[config.mk]
export PLATFORM = asap7
export DESIGN_NAME = cci_mpf_shim_vtp_event_counters
export DESIGN_NICKNAME = d
export VERILOG_FILES = /design/src/rtl/cci_mpf_csrs_pkg.sv /design/src/rtl/cci_mpf_event_counter.sv /design/src/rtl/cci_mpf_shim_vtp_event_counters.sv
export SDC_FILE = /design/constraint.sdc
export NUM_CORES = 1
export LEC_CHECK = 0
export BUFFER_PORTS_ARGS = -buffer_cell BUFx2_ASAP7_75t_R
export CORE_MARGIN = 1
export CORE_UTILIZATION = 40
export CORNER = TC
export CTS_CLUSTER_DIAMETER = 10
export DETAILED_ROUTE_END_ITERATION = 7
export GPL_ROUTABILITY_DRIVEN = 0
export PLACE_DENSITY = 0.6
export SETUP_SLACK_MARGIN = 15.0
export SLEW_MARGIN = 30
export SYNTH_ARGS = -nofsm -noshare
export SYNTH_HDL_FRONTEND = slang
export SYNTH_SLANG_ARGS = --single-unit
[constraint.sdc]
# times in ps, capacitances in fF
create_clock -name clk -period 340 [get_ports clk]
set_input_delay 51 -clock clk [delete_from_list [all_inputs] [get_ports clk]]
set_output_delay 51 -clock clk [all_outputs]
set_load 2 [all_outputs]
[src/rtl/cci_mpf_csrs_pkg.sv]
// Shared types for the MPF CSR manager: VTP event indices, clear mask and
// 64-bit host-visible counter words.
package cci_mpf_csrs_pkg;

  localparam int NUM_VTP_EVENTS = 5;

  typedef enum logic [2:0] {
    E_4KB_HIT      = 3'd0,
    E_4KB_MISS     = 3'd1,
    E_2MB_HIT      = 3'd2,
    E_2MB_MISS     = 3'd3,
    E_PT_WALK_BUSY = 3'd4
  } t_cci_mpf_vtp_event_idx;

  typedef logic [NUM_VTP_EVENTS-1:0] t_cci_mpf_vtp_event_mask;
  typedef logic [63:0]               t_cci_mpf_vtp_event_ctr;

endpackage

[src/rtl/cci_mpf_event_counter.sv]
// One VTP event counter with clear priority and freeze gating.
// CCI_MPF_VTP_EVENT_COUNTER_SATURATE_EN selects saturation plus a sticky flag in bit 63.
module cci_mpf_event_counter
  import cci_mpf_csrs_pkg::*;
#(
  parameter int COUNTER_BITS = 48
) (
  input  logic                   clk,
  input  logic                   reset_n,
  input  logic                   inc_i,
  input  logic                   freeze_i,
  input  logic                   clr_i,
  output t_cci_mpf_vtp_event_ctr value_o
);

  logic [COUNTER_BITS-1:0] cnt_q, cnt_d;
  logic                    do_inc;

  assign do_inc = inc_i & ~freeze_i;

`ifdef CCI_MPF_VTP_EVENT_COUNTER_SATURATE_EN
  logic sat_q, sat_d;

  // The flag records that at least one event was lost at the ceiling.
  always_comb begin
    cnt_d = cnt_q;
    sat_d = sat_q;
    if (clr_i) begin
      cnt_d = '0;
      sat_d = 1'b0;
    end else if (do_inc) begin
      if (&cnt_q) sat_d = 1'b1;
      else        cnt_d = cnt_q + COUNTER_BITS'(1);
    end
  end

  always_ff @(posedge clk or negedge reset_n) begin
    if (!reset_n) begin
      cnt_q <= '0;
      sat_q <= 1'b0;
    end else begin
      cnt_q <= cnt_d;
      sat_q <= sat_d;
    end
  end

  assign value_o = 64'(cnt_q) | {sat_q, 63'd0};
`else
  always_comb begin
    cnt_d = cnt_q;
    if (clr_i)       cnt_d = '0;
    else if (do_inc) cnt_d = cnt_q + COUNTER_BITS'(1);
  end

  always_ff @(posedge clk or negedge reset_n) begin
    if (!reset_n) cnt_q <= '0;
    else          cnt_q <= cnt_d;
  end

  assign value_o = 64'(cnt_q);
`endif

endmodule

[src/rtl/cci_mpf_shim_vtp_event_counters.sv]
// VTP event statistics: registered event inputs, one counter per event, indexed
// read with one-cycle latency and masked clear (see CCI_MPF_VTP_EVENT_COUNTER_SATURATE_EN).
module cci_mpf_shim_vtp_event_counters
  import cci_mpf_csrs_pkg::*;
#(
  parameter int COUNTER_BITS = 48,
  parameter int NUM_EVENTS   = NUM_VTP_EVENTS
) (
  input  logic                    clk,
  input  logic                    reset_n,
  input  logic                    ev_4kb_hit,
  input  logic                    ev_4kb_miss,
  input  logic                    ev_2mb_hit,
  input  logic                    ev_2mb_miss,
  input  logic                    ev_pt_walk_busy,
  input  logic                    freeze,
  input  logic                    clr_valid,
  input  t_cci_mpf_vtp_event_mask clr_mask,
  input  logic                    rd_req_valid,
  input  logic [2:0]              rd_req_idx,
  output logic                    rd_rsp_valid,
  output t_cci_mpf_vtp_event_ctr  rd_rsp_data,
  output logic [2:0]              rd_rsp_idx
);

  if (NUM_EVENTS != NUM_VTP_EVENTS) begin : g_bad_num_events
    $error("NUM_EVENTS must equal NUM_VTP_EVENTS");
  end
`ifdef CCI_MPF_VTP_EVENT_COUNTER_SATURATE_EN
  if (COUNTER_BITS < 1 || COUNTER_BITS > 63) begin : g_bad_counter_bits
    $error("COUNTER_BITS must be 1..63 when saturating");
  end
`else
  if (COUNTER_BITS < 1 || COUNTER_BITS > 64) begin : g_bad_counter_bits
    $error("COUNTER_BITS must be 1..64");
  end
`endif

  t_cci_mpf_vtp_event_mask ev_d, ev_q;
  logic                    frz_q;
  t_cci_mpf_vtp_event_ctr  ctr_val [NUM_VTP_EVENTS];

  logic                    rsp_valid_q;
  t_cci_mpf_vtp_event_ctr  rsp_data_q, rsp_data_d;
  logic [2:0]              rsp_idx_q;

  always_comb begin
    ev_d                      = '0;
    ev_d[int'(E_4KB_HIT)]      = ev_4kb_hit;
    ev_d[int'(E_4KB_MISS)]     = ev_4kb_miss;
    ev_d[int'(E_2MB_HIT)]      = ev_2mb_hit;
    ev_d[int'(E_2MB_MISS)]     = ev_2mb_miss;
    ev_d[int'(E_PT_WALK_BUSY)] = ev_pt_walk_busy;
  end

  // Freeze travels with its events so it discards exactly the pulses it overlapped.
  always_ff @(posedge clk or negedge reset_n) begin
    if (!reset_n) begin
      ev_q  <= '0;
      frz_q <= 1'b0;
    end else begin
      ev_q  <= ev_d;
      frz_q <= freeze;
    end
  end

  for (genvar gi = 0; gi < NUM_VTP_EVENTS; gi++) begin : g_ctr
    cci_mpf_event_counter #(
      .COUNTER_BITS(COUNTER_BITS)
    ) u_ctr (
      .clk     (clk),
      .reset_n (reset_n),
      .inc_i   (ev_q[gi]),
      .freeze_i(frz_q),
      .clr_i   (clr_valid & clr_mask[gi]),
      .value_o (ctr_val[gi])
    );
  end

  always_comb begin
    rsp_data_d = '0;
    for (int i = 0; i < NUM_VTP_EVENTS; i++) begin
      if (rd_req_idx == 3'(i)) rsp_data_d = ctr_val[i];
    end
  end

  // Data and index hold between responses; only the valid bit pulses.
  always_ff @(posedge clk or negedge reset_n) begin
    if (!reset_n) begin
      rsp_valid_q <= 1'b0;
      rsp_data_q  <= '0;
      rsp_idx_q   <= '0;
    end else begin
      rsp_valid_q <= rd_req_valid;
      if (rd_req_valid) begin
        rsp_data_q <= rsp_data_d;
        rsp_idx_q  <= rd_req_idx;
      end
    end
  end

  assign rd_rsp_valid = rsp_valid_q;
  assign rd_rsp_data  = rsp_data_q;
  assign rd_rsp_idx   = rsp_idx_q;

endmodule

==> flow_metrics.tcl, run 1 <==
set metrics [dict create \
    cp_cell_sequence "OR5x1 -> OR4x1 -> BUFx6f -> OR4x1 -> XOR2x2 -> AND2x2" \
    clock.fmax_mhz 3017 \
    drt_iter0_markers 562 \
    fin_worst_skew_ps 13.25 \
    mostFrequentLayoutCells "298 x DFFASRHQNx1, 298 x TIEHIx1, 269 x BUFx3" \
    stdcell_area_sq_um 317.9 \
    cts_buffer_depth 3 \
    dieArea_sq_um 760.2 \
    drtPass1Iterations 4 \
    hold_path_class "primary input to asynchronous set/reset pin" \
    syn_avg_cell_area_sq_um 0.1504 \
    dr_total_vias 21620 \
    insertion_delay_ps 99 \
    floorplan.rows 94 \
    antenna_left 0 \
    finalCriticalPeriod_ps 331.4 \
    stdcell_count 2591 \
    crit_path_start_kind "register" \
    leakagePower_nw 262.6 \
    dieHeight_um 27.57 \
    status "complete, no violations" \
    drc 0 \
    async_flop_share 1.000 \
    cts_made_buffers 22 \
    finalCritPeriodShare 0.9748 \
    fp.coreArea_sq_um 648.3 \
    slew_headroom 0.5368 \
    route.m3.wl_um 3855 \
    setup_viol 0 \
    via_per_inst 8.344 \
    post_dp_cell_area_sq_um 299.9 \
    required_ps 414 \
    cts_tree "done" \
    grt_pass1_vias 18281 \
    synthCells 1739 \
    p_per_area_nw_per_um2 5746 \
    crit_family "simple AND/OR/NAND/NOR gates" \
    place_inst 2468 \
    avgRoutedWirePerCell_um 3.045 \
    synth_flop_cell "DFFASRHQNx1" \
    path_buf_inv 1 \
    path_clk_slew_ps 18 \
    area_delta_synth_final_pct 21.55 \
    drive_gt1_frac 0.3737 \
    synth_cell_type_count 34 \
    grt_pass1_wl_um 11290 \
    worstSetupPathType "register to register" \
    initial_core_util 0.4035 \
    clockRootBuffer "BUFx8" \
    io_pins 86 \
    grt_setup_unrepaired "true" \
    hpwl_um 5933 \
    nets 2357 \
    max_stage_delay_ps 67 \
    post-place-ws_ps 13.07 \
    slew_viol_final 0 \
    ys_warn_count 1 \
    overflow 0 \
    totalWireLength_um 7890 \
    critical_path_arrival_ps 405 \
    vdd.ir_drop.worst_v 0.004103 \
    drv_cap 0 \
    clock-sinks 298 \
    h-tree-depth 1 \
    tightest_slew_ps 148.2 \
    slowest_stage "DFFASRHQNx1" \
    diodes 0 \
    m4WireLength_um 1047 \
    end_kind "register" \
    ys_ff_latch 298 \
    path_max_fanout 15 \
    final-hold-violation-count 0 \
    grt_max_degree 61 \
    syn_area_sq_um 261.6 \
    finalSetupTns_ps 0 \
    die_w_um 27.57 \
    fin_total_pwr_mw 1.827 \
    portBuffers 69 \
    wl_m2_um 2803 \
    ys_seq_area_frac 0.4319 \
    grt_usage 0.1196 \
    postLayoutSetupSlackWorst_ps 8.583 \
    crit_top_cell "OR4x1" \
]
==> per-layer routing <==
layer	global-route usage	part of all wire
M2	0.2888	0.36
M4	0.03343	0.13
M3	0.2433	0.49
M7	0	0
M5	0.01908	0.023
M6	0	0.00025
==> flip-flops by register name (all words and copies together), names as in the netlist <==
register,count
rd_rsp_idx,3
rd_rsp_data,48
frz_q,1
rd_rsp_valid,1
g_ctr.u_ctr.cnt_q,240
ev_q,5
==> where the power goes <==
group | internal (mW) | switching, mW | leakage (nW)
clock network | 0.507 | 0.441 | 13.9
logic | 0.0748 | 0.149 | 205
registers | 0.637 | 0.0171 | 43.7
total | 1.22 | 0.607 | 263
==> kinds of logic after synthesis <==
| kind of cell | Yosys count | synth area share |
|---|---|---|
| buf+inv | 199 | 0.04793 |
| simple gates | 855 | 0.3119 |
| xor+xnor | 124 | 0.07603 |
| flops | 298 | 0.4319 |
| other cells | 2 | 0.0003344 |
| compound gates | 261 | 0.1320 |
==> what timing repair did <==
| action | in CTS | in global routing |
|---|---|---|
| endpoints found under the hold margin | 64 | 1 |
| pin swaps | 4 | 47 |
| setup buffers | 11 | 37 |
| endpoints found under the setup margin | 19 | 77 |
| hold buffers | 29 | 1 |
| gates cloned | 0 | 3 |
| resized for setup | 3 | 8 |
==> worst reg2reg max path, stage by stage (launching register included) <==
cell         delay (ps)
DFFASRHQNx1          67
OR5x1                61
OR4x1                45
BUFx6f               25
OR4x1                53
XOR2x2               38
AND2x2               19
==> final cells by class <==
cell class	instances	area, sq um
tie	314	13.73
tap	236	6.882
timing repair buffer	390	34.37
inverter	71	3.135
fill	3348	330.3
clock inverter	10	2.668
sequential	298	113.0
clock buffer	30	7.888
multi-input combinational	1242	136.3
==> final timing paths <==
| check | to | startpoint | slack [ps] | cells past startpoint |
|---|---|---|---|---|
| hold / removal | g_ctr[4].u_ctr.cnt_q[22]$_DFFE_PN0P_ | reset_n | 3 | 3 |
| setup reg to reg | g_ctr[2].u_ctr.cnt_q[31]$_DFFE_PN0P_ | g_ctr[2].u_ctr.cnt_q[6]$_DFFE_PN0P_ | 9 | 6 |
| min in group clk | ev_q[4]$_DFF_PN0_ | ev_pt_walk_busy | 8 | 4 |
| hold reg to reg | rd_rsp_data[3]$_DFFE_PN0P_ | rd_rsp_data[3]$_DFFE_PN0P_ | 57 | 1 |
| max in group asynchronous | g_ctr[2].u_ctr.cnt_q[23]$_DFFE_PN0P_ | reset_n | 222 | 5 |
| setup / recovery | g_ctr[2].u_ctr.cnt_q[31]$_DFFE_PN0P_ | g_ctr[2].u_ctr.cnt_q[6]$_DFFE_PN0P_ | 9 | 6 |
==> Yosys cell counts, types with 2 or more instances <==
library cell / number / area [sq um]
AO31x2: 2 / 0.4666
AO21x1: 6 / 0.5249
NOR2x1: 9 / 0.7873
INVx1: 71 / 3.106
OA22x2: 48 / 6.998
BUFx3: 2 / 0.1750
DFFASRHQNx1: 298 / 113.0
AND4x1: 2 / 0.2041
OR4x1: 187 / 19.09
BUFx2: 125 / 9.113
OAI21x1: 81 / 9.448
NAND2x1: 31 / 2.712
OA21x2: 19 / 1.939
NOR3x1: 9 / 1.443
AND2x2: 127 / 11.11
OR2x2: 59 / 5.161
AND3x1: 139 / 12.16
XOR2x2: 119 / 19.09
OR3x2: 2 / 0.2041
OA211x2: 7 / 0.8165
OR3x1: 189 / 16.53
NAND3x1: 9 / 1.443
OR5x1: 88 / 10.26
AOI21x1: 49 / 5.715
XNOR2x2: 5 / 0.8019
OA222x2: 48 / 8.398
==> metrics by stage <==
stage	utilization	hold slack (ps)
after floorplan	-	29.84
after global placement	0.4627	56.45
after detailed placement	0.4627	56.47
after CTS	0.4838	1.562
after global routing	0.4905	1.802
final	0.4905	3.236
No activity file was read; power rests on OpenSTA's default activity.
==> inputs of run 2 (changes only) <==
--- a/config.mk
+++ b/config.mk
@@ -5,8 +5,8 @@
 export SDC_FILE = /design/constraint.sdc
 export NUM_CORES = 1
 export LEC_CHECK = 0
-export BUFFER_PORTS_ARGS = -buffer_cell BUFx2_ASAP7_75t_R
-export CORE_MARGIN = 1
+export BUFFER_PORTS_ARGS = -buffer_cell BUFx4_ASAP7_75t_R
+export CORE_MARGIN = 1.5
 export CORE_UTILIZATION = 40
 export CORNER = TC
 export CTS_CLUSTER_DIAMETER = 10
==> run 2 against run 1 <==
Compared with the run above:
- setup slack got worse by 5.2 ps
- register-to-register slack lost 5 ps
- critical path depth increased by 1
- sequential share of layout area is 0.21 points lower
- via count shrank 0.13%
- design area rose by 0.60%
- first-iteration DRC count decreased by 3.7%
- die area grew 7.4%
- maximum frequency down 1.6%
- total power down 2.2%
- final cell count rose by 0.39%
- critical path type unchanged
==> flow_metrics.tcl, run 2 (same netlist as run 1, synthesis figures left out) <==
set metrics [dict create \
    cts_tree "done" \
    drt_iter0_markers 541 \
    finalCritPeriodShare 0.9902 \
    h-tree-depth 1 \
    clockRootBuffer "BUFx8" \
    rr_startpoint "g_ctr[2].u_ctr.cnt_q[6]$_DFFE_PN0P_" \
    route.m3.wl_um 3735 \
    multi_input_area_sq_um 136.3 \
    tightest_slew_ps 172.0 \
    area_delta_synth_final_pct 22.27 \
    io_pins 86 \
    drv_cap 0 \
    ff_latch_area_sq_um 113.0 \
    setup_viol 0 \
    post-place-ws_ps -4.956 \
    end_kind "register" \
    slew_headroom 0.4623 \
    final-hold-violation-count 0 \
    crit_top_cell "OR4x1" \
    grt_usage 0.1102 \
    die_w_um 28.57 \
    crit_start "g_ctr[2].u_ctr.cnt_q[6]$_DFFE_PN0P_" \
    grt_pass1_wl_um 11320 \
    slew_viol_final 0 \
    hold_path_class "primary input to register" \
    m4WireLength_um 979 \
    status "complete, no violations" \
    p_per_area_nw_per_um2 5588 \
    fillers 3338 \
    finalCriticalPeriod_ps 336.7 \
    nets 2369 \
    antenna_left 0 \
    diodes 0 \
    drive_gt1_frac 0.3789 \
    cp_cell_sequence "BUFx3 -> OR5x1 -> OR4x1 -> BUFx6f -> OR4x1 -> XOR2x2 -> AND2x2" \
    path_buf_inv 2 \
    crit_path_start_kind "register" \
    fin_worst_skew_ps 10.49 \
    overflow 0 \
    portBuffers 69 \
    hpwl_um 5893 \
    cts_made_buffers 21 \
    cts_buffer_depth 3 \
    path_clk_slew_ps 17 \
    min_from "clr_mask[1]" \
    dieHeight_um 28.57 \
    dieArea_sq_um 816.4 \
    insertion_delay_ps 95 \
    mostFrequentLayoutCells "298 x DFFASRHQNx1, 298 x TIEHIx1, 282 x BUFx3" \
    largest_reg_flops 240 \
    clock-sinks 298 \
    totalWireLength_um 7775 \
    crit_family "simple AND/OR/NAND/NOR gates" \
    worstSetupPathType "register to register" \
    avgRoutedWirePerCell_um 2.989 \
    drtPass1Iterations 4 \
    clock.fmax_mhz 2970 \
    slowest_stage "DFFASRHQNx1" \
    max_stage_delay_ps 63 \
    dr_total_vias 21592 \
    grt_max_degree 62 \
    fp.coreArea_sq_um 648.3 \
    drc 0 \
    grt_setup_unrepaired "true" \
    hold_slack_ps 6.171 \
    via_per_inst 8.301 \
    initial_core_util 0.4035 \
    floorplan.rows 94 \
    largest_register "g_ctr.u_ctr.cnt_q" \
    path_max_fanout 14 \
    fin_total_pwr_mw 1.787 \
    postLayoutSetupSlackWorst_ps 3.348 \
    leakagePower_nw 268.6 \
    required_ps 415 \
    wl_m2_um 2868 \
    grt_pass1_vias 18081 \
    critical_path_arrival_ps 412 \
    vdd.ir_drop.worst_v 0.003978 \
]
[run 2: path summary, 6_finish.rpt]
| check | slack, ps | endpoint | depth (start not counted) |
|---|---|---|---|
| min in group asynchronous | 14 | g_ctr[1].u_ctr.cnt_q[20]$_DFFE_PN0P_ | 4 |
| worst min-delay path | 6 | g_ctr[1].u_ctr.cnt_q[24]$_DFFE_PN0P_ | 4 |
| worst max-delay path | 3 | g_ctr[2].u_ctr.cnt_q[31]$_DFFE_PN0P_ | 7 |
| worst max register to register | 3 | g_ctr[2].u_ctr.cnt_q[31]$_DFFE_PN0P_ | 7 |
| max in group asynchronous | 219 | g_ctr[1].u_ctr.cnt_q[46]$_DFFE_PN0P_ | 6 |
| worst min register to register | 58 | rd_rsp_data[44]$_DFFE_PN0P_ | 1 |
[run 2: what timing repair did]
item | in CTS | in global routing
pin swaps | 14 | 30
endpoints found under the hold margin | 55 | 6
gates resized for setup | 12 | 7
hold buffers | 28 | 2
setup buffers | 18 | 45
setup endpoints to repair | 69 | 56
[run 2: area by class of cell]
cell class / count / share of cell area
multi-input combinational: 1240 / 0.4260
sequential: 298 / 0.3532
timing repair buffer: 405 / 0.1176
tie: 314 / 0.04294
clock buffer: 24 / 0.02152
tap: 236 / 0.02152
inverter: 71 / 0.009846
clock inverter: 13 / 0.007385
[run 2: worst register-to-register path, stage by stage (launching register included)]
cell and delay, ps:
DFFASRHQNx1 63, BUFx3 25, OR5x1 52, OR4x1 42, BUFx6f 24, OR4x1 57
XOR2x2 39, AND2x2 19
[run 2: through the flow]
stage,cells,area (sq um),utilization,setup TNS [ps]
2_1_floorplan,2051,275.4,-,0
3_3_place_gp,2469,301.9,0.4657,-4.792
3_5_place_dp,2469,301.9,0.4657,-4.956
4_1_cts,2552,315.0,0.4859,0
5_1_grt,2601,319.8,0.4934,0
6_report,2601,319.8,0.4934,0
[run 2: power by group]
part	internal (mW)	switching, mW
Sequential	0.637	0.0171
Combinational	0.0865	0.148
Clock	0.458	0.441
Total	1.18	0.606
[run 2: per-layer routing]
| layer | vias to the layer above | global-route usage |
|---|---|---|
| M1 | 7400 | - |
| M5 | 2 | 0.01815 |
| M2 | 12276 | 0.2706 |
| M3 | 1773 | 0.2194 |
| M7 | - | 0 |
| M4 | 141 | 0.03003 |
| M6 | 0 | 0 |
==> inputs of run 3 (changes only) <==
--- a/config.mk
+++ b/config.mk
@@ -6,7 +6,7 @@
 export NUM_CORES = 1
 export LEC_CHECK = 0
 export BUFFER_PORTS_ARGS = -buffer_cell BUFx4_ASAP7_75t_R
-export CORE_MARGIN = 1.5
+export CORE_MARGIN = 3
 export CORE_UTILIZATION = 40
 export CORNER = TC
 export CTS_CLUSTER_DIAMETER = 10
==> run 3 against run 2 <==
Compared with the run above:
- hold slack worse by 0.97 ps
- final cell count is 0.81% lower
- clock power is 0.8% higher
- via count is 0.59% higher
- register-to-register slack better by 10 ps
- count of clock-buffer cells in the layout is 4 higher
- die area is 22% higher
- critical path type unchanged
- largest power group unchanged
==> flow_metrics.tcl, run 3 (same netlist as run 1, synthesis figures left out) <==
set metrics [dict create \
    status "complete, no violations" \
    fin_worst_skew_ps 12.25 \
    drive_gt1_frac 0.3737 \
    insertion_delay_ps 98 \
    clock.fmax_mhz 3066 \
    setup_viol 0 \
    stdcell_area_sq_um 317.8 \
    path_max_fanout 4 \
    combPwrFrac 0.129 \
    slowest_stage "DFFASRHQNx1" \
    cts_made_buffers 21 \
    required_ps 410 \
    grt_max_degree 63 \
    tightest_slew_ps 165.3 \
    finalSetupTns_ps 0 \
    finalCritPeriodShare 0.9593 \
    floorplan.rows 93 \
    fin_total_pwr_mw 1.791 \
    end_kind "register" \
    leakagePower_nw 263.9 \
    drtPass1Iterations 4 \
    path_buf_inv 1 \
    stdcell_count 2580 \
    crit_family "simple AND/OR/NAND/NOR gates" \
    utilization 0.4954 \
    switching_share 0.3297 \
    drv_cap 0 \
    initial_core_util 0.4079 \
    grt_pass1_wl_um 11400 \
    crit_path_start_kind "register" \
    antenna_left 0 \
    avgRoutedWirePerCell_um 3.092 \
    pwr-share-clk 0.506 \
    overflow 0 \
    slew_headroom 0.4834 \
    largest_reg_flops 240 \
    cts_tree "done" \
    io_pins 86 \
    max_stage_delay_ps 62 \
    drt_iter0_markers 584 \
    die_w_um 31.57 \
    dieHeight_um 31.57 \
    area_delta_synth_final_pct 21.48 \
    postLayoutSetupSlackWorst_ps 13.82 \
    hold_slack_ps 5.205 \
    hold_path_class "primary input to asynchronous set/reset pin" \
    diodes 0 \
    cp_cell_sequence "BUFx3 -> OR4x1 -> OR5x1 -> OR5x1 -> XOR2x2 -> AND2x2" \
    mostFrequentLayoutCells "298 x DFFASRHQNx1, 298 x TIEHIx1, 268 x BUFx3" \
    ff_latch_area_sq_um 113.0 \
    dr_total_vias 21719 \
    drc 0 \
    fp.coreArea_sq_um 641.4 \
    grt_usage 0.09108 \
    grt_setup_unrepaired "true" \
    fillers 3232 \
    h-tree-depth 1 \
    hpwl_um 6046 \
    nets 2350 \
    grt_pass1_vias 17821 \
    post-place-ws_ps 9.201 \
    worstSetupPathType "register to register" \
    via_per_inst 8.418 \
    slew_viol_final 0 \
    p_per_area_nw_per_um2 5635 \
    power_switching_mw 0.5904 \
    post_dp_cell_area_sq_um 302.1 \
    critical_path_arrival_ps 396 \
    cts_buffer_depth 3 \
    totalWireLength_um 7978 \
    path_clk_slew_ps 17 \
    p_int_mw 1.200 \
    clock-sinks 298 \
    vdd.ir_drop.worst_v 0.004711 \
    multi_input_area_sq_um 136.2 \
    place_inst 2471 \
    portBuffers 69 \
    finalCriticalPeriod_ps 326.2 \
    largest_register "g_ctr.u_ctr.cnt_q" \
    final-hold-violation-count 0 \
    dieArea_sq_um 996.8 \
    pwr-share-seq 0.365 \
    crit_top_cell "OR5x1" \
    clockRootBuffer "BUFx8" \
]
## run 3: worst register-to-register path: stages (launching register included)
cell and delay (ps):
DFFASRHQNx1 62, BUFx3 27, OR4x1 38, OR5x1 58
OR5x1 56, XOR2x2 41, AND2x2 19
## run 3: layout make-up
cell class,instances,area share
Multi-Input combinational cell,1240,0.4287
Sequential cell,298,0.3555
Timing Repair Buffer,386,0.1116
Tie cell,314,0.04322
Clock buffer,28,0.02340
Tap cell,233,0.02138
Inverter,71,0.009865
Clock inverter,10,0.006240
## run 3: power by group through the flow
stage                     registers [mW]  clock network (mW)  logic (mW)
final                              0.653               0.906       0.231
after global routing               0.654               0.946       0.244
after floorplan                    0.675                   0       0.130
after CTS                          0.654               0.914       0.230
after global placement             0.668                   0       0.222
after detailed placement           0.669                   0       0.223
## run 3: what timing repair did
item / in CTS / in global routing
pin swaps: 10 / 47
cloned: 0 / 1
hold endpoints to repair: 77 / 0
setup buffers: 9 / 30
setup endpoints to repair: 19 / 58
hold buffers: 31 / 0
## run 3: final timing paths
check / start / endpoint / slack, ps / cells past startpoint
max in group asynchronous: reset_n / g_ctr[1].u_ctr.cnt_q[19]$_DFFE_PN0P_ / 235 / 5
max: g_ctr[3].u_ctr.cnt_q[6]$_DFFE_PN0P_ / g_ctr[3].u_ctr.cnt_q[28]$_DFFE_PN0P_ / 14 / 6
min: reset_n / g_ctr[1].u_ctr.cnt_q[10]$_DFFE_PN0P_ / 5 / 4
min reg2reg: rd_rsp_data[10]$_DFFE_PN0P_ / rd_rsp_data[10]$_DFFE_PN0P_ / 57 / 1
min in group clk: clr_mask[1] / g_ctr[1].u_ctr.cnt_q[24]$_DFFE_PN0P_ / 7 / 4
max reg2reg: g_ctr[3].u_ctr.cnt_q[6]$_DFFE_PN0P_ / g_ctr[3].u_ctr.cnt_q[28]$_DFFE_PN0P_ / 14 / 6
## run 3: metal layers
metal | wire length [um] | vias up | global-route usage
M3 | 3799 | 1788 | 0.1794
M7 | 0 | - | 0
M1 | - | 7363 | -
M2 | 2897 | 12411 | 0.2206
M5 | 225 | 2 | 0.01733
M6 | 0 | 0 | 0
M4 | 1055 | 155 | 0.02587
